$ cat config.mk
export PLATFORM = asap7
export DESIGN_NAME = spi_master_core
export DESIGN_NICKNAME = d
export VERILOG_FILES = /design/src/rtl/spi_master_core.sv
export SDC_FILE = /design/constraint.sdc
export NUM_CORES = 1
export LEC_CHECK = 0
export ABC_AREA = 1
export BUFFER_PORTS_ARGS = -buffer_cell BUFx2_ASAP7_75t_R
export CORE_ASPECT_RATIO = 1.1
export CORE_MARGIN = 0.75
export CORE_UTILIZATION = 58
export CORNER = BC
export DETAILED_ROUTE_END_ITERATION = 12
export HOLD_SLACK_MARGIN = 8.0
export PLACE_DENSITY = 0.8
export SYNTH_ARGS = -nofsm -noshare
export SYNTH_HDL_FRONTEND = slang
export SYNTH_SLANG_ARGS = --single-unit
$ cat constraint.sdc
# times in ps, capacitances in fF
create_clock -name PCLK -period 690 [get_ports PCLK]
set_input_delay 207 -clock PCLK [delete_from_list [all_inputs] [get_ports PCLK]]
set_output_delay 207 -clock PCLK [all_outputs]
set_load 5 [all_outputs]
$ cat src/rtl/spi_master_core.sv
// SPI master engine: one {~write, addr, data} register frame per request, any CPOL/CPHA, N active-low selects.
// Optional odd parity bit appended to the frame when SPI_PARITY_EN is defined.
module spi_master_core #(
  parameter int CPOL    = 0,
  parameter int CPHA    = 0,
  parameter int SLAVES  = 1,
  parameter int ADDR_W  = 8,
  parameter int DATA_W  = 8,
  parameter int CLK_DIV = 4
) (
  input  logic                      PCLK,
  input  logic                      PRESET,
  input  logic                      req_valid,
  output logic                      req_ready,
  input  logic                      req_write,
  input  logic [$clog2(SLAVES):0]   req_slave,
  input  logic [ADDR_W-1:0]         req_addr,
  input  logic [DATA_W-1:0]         req_wdata,
  input  logic                      abort,
  output logic                      rsp_valid,
  output logic [DATA_W-1:0]         rsp_rdata,
  output logic                      rsp_err,
  output logic [SLAVES-1:0]         SS,
  output logic                      SCLK,
  output logic                      MOSI,
  input  logic                      MISO
);

`ifdef SPI_PARITY_EN
  localparam int PAR = 1;
`else
  localparam int PAR = 0;
`endif
  localparam int N  = 1 + ADDR_W + DATA_W + PAR;
  localparam int RW = DATA_W + PAR;
  localparam int CW = (CLK_DIV > 1) ? $clog2(CLK_DIV) : 1;
  localparam int TW = $clog2(2 * N + 1);
  localparam int SW = $clog2(SLAVES) + 1;

  typedef enum logic [2:0] {IDLE, SETUP, SHIFT, HOLD, GAP, ERR} state_t;

  state_t            state, state_nxt;
  logic [CW-1:0]     cnt;
  logic [TW-1:0]     tcnt;
  logic [N-1:0]      tx_sr;
  logic [RW-1:0]     rx_sr;
  logic              write_q;
  logic              accept, busy, kill, tick, sample_edge, illegal;
  logic [N-1:0]      frame;
  logic [DATA_W-1:0] wfield;
  logic [DATA_W-1:0] rx_data;
  logic              frame_err;

  assign illegal = (req_slave >= SW'(SLAVES));

  always_comb begin
    wfield = req_write ? req_wdata : '0;
`ifdef SPI_PARITY_EN
    frame     = {~req_write, req_addr, wfield, req_write & (~^{~req_write, req_addr, wfield})};
    rx_data   = rx_sr[RW-1:1];
    frame_err = ~write_q & (rx_sr[0] != (~^rx_sr[RW-1:1]));
`else
    frame     = {~req_write, req_addr, wfield};
    rx_data   = rx_sr;
    frame_err = 1'b0;
`endif
  end

  always_ff @(posedge PCLK) begin
    if (PRESET) state <= IDLE;
    else        state <= state_nxt;
  end

  always_comb begin
    state_nxt = state;
    case (state)
      IDLE:    if (accept) state_nxt = illegal ? ERR : SETUP;
      ERR:     state_nxt = IDLE;
      SETUP:   if (kill) state_nxt = GAP; else if (tick) state_nxt = SHIFT;
      SHIFT:   if (kill) state_nxt = GAP;
               else if (tick && tcnt == TW'(2 * N - 1)) state_nxt = HOLD;
      HOLD:    if (kill || tick) state_nxt = GAP;
      GAP:     if (tick) state_nxt = IDLE;
      default: state_nxt = IDLE;
    endcase
  end

  // Odd-numbered toggles are leading edges; CPHA picks which edge type samples.
  always_comb begin
    req_ready   = (state == IDLE);
    accept      = req_valid && (state == IDLE);
    busy        = (state == SETUP) || (state == SHIFT) || (state == HOLD);
    kill        = abort && busy;
    tick        = (cnt == CW'(CLK_DIV - 1));
    sample_edge = (CPHA != 0) ? tcnt[0] : ~tcnt[0];
  end

  always_ff @(posedge PCLK) begin
    if (PRESET) begin
      cnt       <= '0;
      tcnt      <= '0;
      tx_sr     <= '0;
      rx_sr     <= '0;
      write_q   <= 1'b0;
      SS        <= '1;
      SCLK      <= 1'(CPOL);
      MOSI      <= 1'b0;
      rsp_valid <= 1'b0;
      rsp_rdata <= '0;
      rsp_err   <= 1'b0;
    end else begin
      rsp_valid <= 1'b0;
      if (state == IDLE || state == ERR || tick || kill) cnt <= '0;
      else                                               cnt <= cnt + CW'(1);

      if (kill) begin
        SS        <= '1;
        SCLK      <= 1'(CPOL);
        MOSI      <= 1'b0;
        rsp_valid <= 1'b1;
        rsp_err   <= 1'b1;
        rsp_rdata <= '0;
      end else begin
        case (state)
          IDLE: if (accept) begin
            write_q <= req_write;
            tcnt    <= '0;
            rx_sr   <= '0;
            if (illegal) begin
              rsp_valid <= 1'b1;
              rsp_err   <= 1'b1;
              rsp_rdata <= '0;
            end else begin
              SS <= ~(SLAVES'(1) << req_slave);
              // CPHA=0 must present the first bit before the first (sampling) edge.
              if (CPHA == 0) begin
                MOSI  <= frame[N-1];
                tx_sr <= frame << 1;
              end else begin
                tx_sr <= frame;
              end
            end
          end
          SETUP, SHIFT: if (tick) begin
            SCLK <= ~SCLK;
            tcnt <= tcnt + TW'(1);
            if (sample_edge) begin
              rx_sr <= RW'({rx_sr, MISO});
            end else begin
              MOSI  <= tx_sr[N-1];
              tx_sr <= tx_sr << 1;
            end
          end
          HOLD: if (tick) begin
            SS        <= '1;
            MOSI      <= 1'b0;
            rsp_valid <= 1'b1;
            rsp_err   <= frame_err;
            rsp_rdata <= write_q ? '0 : rx_data;
          end
          default: ;
        endcase
      end
    end
  end

endmodule
==> metrics.cfg, run 1 <==
[status]
status=finished clean

[sta]
final.min_clock_period_ps=402
skew_ps=4.14
final_max_slew_viol_count=0
setup_violations=0
fin_tns_setup_ps=0
rsz0062_at_grt=no
fmax_mhz=2490
worstMarginPinSlew_ps=135
period_share_pct=58.2
finalHoldViolCount=0
slew_headroom_pct=57.9

[placed_design]
place_congestion=0.514
place_area_um2=47.1
portBuffers=36
hpwl_um=495

[cts]
ctsHoldBuffers=0
htreeDepth=2
cts_tree=built
clk_latency_ps=43
postCtsResizedCells=0
cts_buffers=5
root_buffer=BUFx2
clk_path_buf_depth=2
clk_pin_slew_worst_paths_ps=33
cts_setup_buffers=0
clock-sinks=49

[critical_path]
critical_path_class=reg2out
crit_fanout=8
cp_slowest_cell=DFFHQNx1
end_kind=primary output
path_cells=NAND2x1, NOR2x2, BUFx2
worstSetupStartpointType=register
crit_required_ps=483
worst-path-buf-inv=1
cpPeakStageDelay_ps=65
path_delay_family=flip-flops
arrival_ps=195

[drt]
drt-m2-wl_um=263
viasPerCell=6.19
m3WireLength_um=327
wire_per_inst_um=1.47
drt_iter0_drc=29
drc=0
antenna_left=0
wl_m4_um=39
via_count=2742
wl_um=651
firstDrtPassIters=3

[floorplan]
ios=37
die-height_um=10.7
die_width_um=9.82
rows=33
die-area_um2=105
core_area_um2=74.1
start_util_pct=59.6

[grt]
grt_max_degree=38
grt_overflow_total=0
grt_pass1_vias=2780
grt_use_total_pct=8.21
grt_pass1_wl_um=1150

[synthesis]
synth_area_um2=44.2
synth_async_sr_flop_share_pct=0
syn_inst=350
ys_seq_elements=49
ys_types=26
yosysWarnings=1
yosys_most_used_dff=DFFHQNx1
syn_area_per_cell_um2=0.126
synth_nets=373
ys_seq_area_share_pct=32.3

[pwr]
vdd_drop_max_v=0.00412
leakage_nw=29.0
p_per_area_nw_per_um2=12900

[hold_path]
hold_path.class=reg2reg

[layout]
layout_common_cells=49 x DFFHQNx1, 42 x NOR2x1, 41 x INVx1, 41 x BUFx2
syn_to_final_growth_pct=8.31
layout_commonest_cell=DFFHQNx1
nNetsFinal=399
drive_gt1_share_pct=28.6
antenna_cells=0
num-fill-cells=404
finish.instance_area_um2=47.9

[run]
maxCapViolations=0

## flip-flops by register name, summed over array words and instances, names as in the netlist
signal	flops
rsp_rdata	8
SCLK	1
tx_sr	16
SS	1
rsp_valid	1
write_q	1
state	3
rx_data	8
MOSI	1
tcnt	6
rsp_err	1
cnt	2
## cell type report
| cell class | instances | area, um2 | share of cell area (%) |
|---|---|---|---|
| Sequential cell | 49 | 14.3 | 29.9 |
| Clock inverter | 2 | 0.146 | 0.305 |
| Clock buffer | 6 | 0.598 | 1.25 |
| Inverter | 43 | 1.94 | 4.05 |
| Tap cell | 66 | 1.92 | 4.02 |
| Multi-Input combinational cell | 240 | 26.3 | 54.9 |
| Timing Repair Buffer | 37 | 2.71 | 5.67 |
## routing by layer
metal | GRT usage (%) | up-vias | share of wire [%]
M7 | 0 | - | 0
M6 | 0 | 0 | 0
M5 | 2.09 | 0 | 3.1
M4 | 2.07 | 27 | 6.0
M3 | 17.2 | 86 | 50
M2 | 18.3 | 1452 | 40
M1 | - | 1177 | -
## per-stage QoR
| step | instances | utilization, % | total power [mW] | hold slack, ps | setup slack (ps) |
|---|---|---|---|---|---|
| after floorplan | 350 | - | 0.549 | 34.8 | 348 |
| after global placement | 435 | 63.6 | 0.560 | 35.7 | 271 |
| after detailed placement | 435 | 63.6 | 0.564 | 36.0 | 269 |
| after CTS | 443 | 64.6 | 0.618 | 37.2 | 288 |
| after global routing | 443 | 64.6 | 0.637 | 38.7 | 279 |
| final | 443 | 64.6 | 0.616 | 37.2 | 288 |
## cells by family after synthesis
family / after synthesis / share of synthesized area (%)
AO/OA/AOI/OAI: 95 / 23.1
buffers and inverters: 61 / 8.25
AND/OR/NAND/NOR: 144 / 35.9
XOR/XNOR: 1 / 0.363
flip-flops: 49 / 32.3
## final timing paths
check | startpoint | endpoint | slack (ps) | cells past startpoint
max | state[1] | req_ready | 288 | 3
min | cnt[1] | cnt[1] | 37 | 1
max reg2reg | state[2] | tx_sr[14] | 339 | 8
min reg2reg | cnt[1] | cnt[1] | 37 | 1
## worst reg2reg max path, stage by stage (launching register included)
cell and delay (ps):
DFFHQNx1 69, INVx4 22, AOI21x1 20, NAND2x2 62
NOR2x2 51, NOR2x2 21, NAND2x2 44, AND2x4 46
NOR2x2 7
## synthesized netlist by cell type (4+ instances only)
| library cell | count | area share, % |
|---|---|---|
| AOI21x1 | 28 | 7.4 |
| OA21x2 | 13 | 3.0 |
| AO21x1 | 24 | 4.8 |
| OAI21x1 | 28 | 7.4 |
| NOR2x1 | 42 | 8.3 |
| NAND2x1 | 19 | 3.8 |
| AND3x1 | 16 | 3.2 |
| AND2x4 | 14 | 4.6 |
| DFFHQNx1 | 49 | 32 |
| NOR2x2 | 17 | 5.6 |
| AND2x2 | 13 | 2.6 |
| BUFx2 | 11 | 1.8 |
| INVx1 | 41 | 4.1 |
| NAND3x1 | 13 | 4.7 |
| NOR3x1 | 5 | 1.8 |
| BUFx6f | 4 | 1.3 |
## where the power goes
group	internal [mW]	total [mW]	leakage, nW	switching, mW
sequential	0.161	0.191	7.98	0.0291
clock	0.0216	0.0580	0.544	0.0364
combinational	0.151	0.368	20.5	0.217
(Power assumes the default switching activity.)
==> run 2: changes to the inputs <==
- clock period: 690 -> 420 ps (I/O delays scaled with it)
==> run 2 against run 1 <==
Net effect: sequential power increased by 64%; sequential cell count did not move; worst hold slack worse by 0.16 ps; wire length is 3.2% lower; first-iteration DRC count is 17% higher; core utilization grew 0.89 points; worst setup slack worse by 190 ps; clock-buffer cell count up 2; combinational power increased by 64%; final cell count is 0.23% higher; global-route usage barely moved; non-clock buffer count increased by 1.
==> metrics.cfg, run 2 (synthesis gave the netlist of run 1 again) <==
[drt]
drt_iter0_drc=34
m3WireLength_um=320
drc=0
wire_per_inst_um=1.42
drt-m2-wl_um=252
wl_m4_um=45
antenna_left=0
firstDrtPassIters=3
via_count=2711
wl_um=630
viasPerCell=6.11

[floorplan]
start_util_pct=59.6
core_area_um2=74.1
ios=37
die-area_um2=105
die_width_um=9.82
rows=33
die-height_um=10.7

[cts]
cts_tree=built
postCtsResizedCells=0
htreeDepth=2
root_buffer=BUFx2
cts_setup_buffers=0
cts_buffers=5
clock-sinks=49
ctsHoldBuffers=0
clk_latency_ps=43
clk_path_buf_depth=2
clk_pin_slew_worst_paths_ps=32

[hold_path]
hold_depth=1
hold_start=cnt[1]
hold-path-endpoint=cnt[1]
hold_path.class=reg2reg

[placed_design]
dp_cells=436
place_congestion=0.529
portBuffers=36
hpwl_um=487

[layout]
layout_common_cells=49 x DFFHQNx1, 42 x NOR2x1, 42 x BUFx2
largest_register_ffs=16
antenna_cells=0
layout_commonest_cell=DFFHQNx1
syn_to_final_growth_pct=9.80
num-fill-cells=423
drive_gt1_share_pct=28.8
nNetsFinal=400
final_cells=444
regMostFlops=tx_sr
fin_util_pct=65.5

[grt]
grt_pass1_wl_um=1140
grt_use_total_pct=8.16
grt_overflow_total=0
grt_max_degree=34
grt_pass1_vias=2679

[pwr]
internal_power_uw=598
power_frac_comb_pct=57.1
power_frac_clock_pct=13.4
leakage_nw=29.7
p_per_area_nw_per_um2=21900
pwr-share-seq_pct=29.5
switching_power_uw=463
swShare_pct=43.6
p_total_mw=1.06
vdd_drop_max_v=0.00543

[critical_path]
arrival_ps=192
critical_path_class=reg2out
r2r_setup_slack_ps=123
crit_fanout=8
timing.rr.end=tx_sr[16]
crit_required_ps=294
reg2regPathDepth=8
reg2reg_from=state[2]
end_kind=primary output
worstSetupStartpointType=register

[sta]
final.min_clock_period_ps=318
final_max_slew_viol_count=0
rsz0062_at_grt=no
fin_tns_setup_ps=0
skew_ps=4.46
slew_headroom_pct=55.2
setup_violations=0
period_share_pct=75.8
finalHoldViolCount=0
fmax_mhz=3140
worstMarginPinSlew_ps=143

[status]
status=finished clean

[run]
maxCapViolations=0

## run 2: changes by cell type in the layout (fill, tap and decap cells not counted)
| cell | delta |
|---|---|
| BUFx24 | +2 |
| BUFx3 | +1 |
| BUFx2 | +1 |
| BUFx12 | -1 |
| INVx3 | -2 |
## run 2: worst max-delay path by stage
stage                  start         to  slack (ps)  depth (start not counted)
global placement       abort   tx_sr[1]         105                          9
global route        state[1]  req_ready          92                          3
finish              state[1]  req_ready         102                          3
floorplan             PRESET     cnt[1]         159                          7
detailed placement     abort   tx_sr[1]         102                          9
CTS                 state[1]  req_ready         101                          3
## run 2: cell type report
cell class	instances	area [um2]	area share, %
multi-input combinational	240	26.3	54.1
inverter	43	1.94	4.00
timing repair buffer	38	2.80	5.77
clock buffer	8	1.31	2.70
sequential	49	14.3	29.4
tap	66	1.92	3.97
## run 2: worst max-delay path, cell delays in order, from the launching register on
cell	delay, ps
DFFHQNx1	65
NAND2x1	36
NOR2x2	22
BUFx2	25
## run 2: power by group through the flow
stage | sequential [mW] | clock (mW) | combinational, mW
after global placement | 0.321 | 0 | 0.601
after global routing | 0.317 | 0.148 | 0.631
after CTS | 0.314 | 0.143 | 0.607
final | 0.313 | 0.142 | 0.605
after detailed placement | 0.321 | 0 | 0.606
after floorplan | 0.306 | 0 | 0.596
## run 2: through the flow
step | hold WS (ps) | setup WS [ps] | instance area [um2]
floorplan | 34.8 | 159 | 44.2
detailed placement | 36.1 | 102 | 47.2
finish | 37.0 | 102 | 48.5
CTS | 37.3 | 101 | 48.5
global placement | 35.5 | 105 | 47.2
global route | 39.2 | 92.4 | 48.5
## run 2: routing by layer
metal,part of all wire [%],vias up,track usage [%]
M1,-,1179,-
M2,40,1404,18.7
M3,51,104,16.7
M4,7.1,24,2.23
M5,1.9,0,1.84
M6,0,0,0
M7,0,-,0
==> run 3: changes to the inputs <==
- CORE_UTILIZATION: 58 -> 53
- PLACE_DENSITY: 0.8 -> 0.78
- clock period: 420 -> 260 ps (I/O delays scaled with it)
==> run 3 against run 2 <==
Net effect: critical path depth stayed put; sequential cell count stayed put; sequential power is 60% higher; critical endpoint unchanged; wire length is 4.3% higher; highest routed layer unchanged; worst setup slack worse by 87 ps.
==> metrics.cfg, run 3 (synthesis gave the netlist of run 1 again) <==
[critical_path]
critical_path_class=reg2out
r2r_setup_slack_ps=22
reg2reg_from=state[2]
cp_slowest_cell=DFFHQNx2
end_kind=primary output
worst-path-buf-inv=1
cp-startpoint=state[0]
path_delay_family=flip-flops
cpPeakStageDelay_ps=61
worstSetupStartpointType=register
crit_fanout=7
crit_required_ps=182
path_cells=NAND2x2, NOR2x2, BUFx2
arrival_ps=167

[grt]
grt_pass1_wl_um=1150
grt_pass1_vias=2705
grt_max_degree=29
grt_use_total_pct=7.78
grt_overflow_total=0

[drt]
wire_per_inst_um=1.43
viasPerCell=6.03
via_count=2773
firstDrtPassIters=2
drt_iter0_drc=64
drc=0
wl_um=657
antenna_left=0

[sta]
period_share_pct=94.3
setup_violations=0
final.min_clock_period_ps=245
skew_ps=4.41
final_max_slew_viol_count=0
fin_tns_setup_ps=0
rsz0062_at_grt=no
worstMarginPinSlew_ps=89.4
slew_headroom_pct=72.1
finalHoldViolCount=0
holdWs_ps=37.6
fmax_mhz=4080

[placed_design]
portBuffers=36
place_congestion=0.537
hpwl_um=519
place_area_um2=48.5

[layout]
num-fill-cells=476
layout_common_cells=47 x DFFHQNx1, 42 x NOR2x1, 41 x INVx1, 41 x BUFx2
largest_register_ffs=16
nNetsFinal=412
finish.instance_area_um2=49.4
layout_commonest_cell=DFFHQNx1
regMostFlops=tx_sr
antenna_cells=0
drive_gt1_share_pct=31.8
syn_to_final_growth_pct=11.8

[floorplan]
start_util_pct=53.8
die_width_um=10.2
die-height_um=11.1
rows=35
core_area_um2=82.2
die-area_um2=113
ios=37

[cts]
clk_path_buf_depth=2
htreeDepth=2
clock-sinks=49
root_buffer=BUFx2
clk_latency_ps=43
cts_buffers=5
clk_pin_slew_worst_paths_ps=32
cts_tree=built

[hold_path]
hold_start=cnt[1]
hold_path.class=reg2reg

[status]
status=finished clean

[pwr]
leakage_nw=30.6
p_per_area_nw_per_um2=34200
vdd_drop_max_v=0.00705

[run]
maxCapViolations=0

[run 3: worst paths after layout]
path,cells past startpoint,end
setup / recovery,3,req_ready
hold / removal,1,cnt[1]
setup reg to reg,7,rx_data[4]
hold reg to reg,1,cnt[1]
[run 3: where the power goes]
part / internal (mW) / total [mW] / switching [mW]
combinational: 0.431 / 1.02 / 0.593
sequential: 0.430 / 0.502 / 0.0722
clock: 0.0654 / 0.163 / 0.0971
[run 3: metal layers]
metal | share of wire (%) | up-vias | track usage (%) | routed length, um
M1 | - | 1203 | - | -
M2 | 41 | 1453 | 18.5 | 271
M3 | 50 | 90 | 15.6 | 329
M4 | 5.8 | 27 | 1.78 | 38
M5 | 2.7 | 0 | 1.93 | 18
M6 | 0 | 0 | 0 | 0
M7 | 0 | - | 0 | 0
[run 3: stage by stage]
step | cells | power, mW | setup slack (ps) | util, %
global route | 460 | 1.75 | 7.91 | 60.1
detailed placement | 452 | 1.54 | 17.4 | 59.0
global placement | 452 | 1.53 | 20.5 | 59.0
floorplan | 350 | 1.46 | 33.1 | -
finish | 460 | 1.69 | 14.8 | 60.1
CTS | 460 | 1.69 | 2.38 | 60.0
[run 3: timing repair]
item | 4_1_cts | 5_1_grt
setup endpoints to repair | 1 | 1
cloned | 0 | 0
setup buffers | 0 | 0
hold buffers | 0 | 0
gates resized for setup | 1 | 2
[run 3: cell type report]
cell class	instances	area, um2	share of cell area, %
Clock inverter	1	0.102	0.207
Timing Repair Buffer	50	3.97	8.03
Clock buffer	7	0.714	1.45
Multi-Input combinational cell	240	26.3	53.3
Sequential cell	49	14.3	29.0
Inverter	43	1.94	3.93
Tap cell	70	2.04	4.13
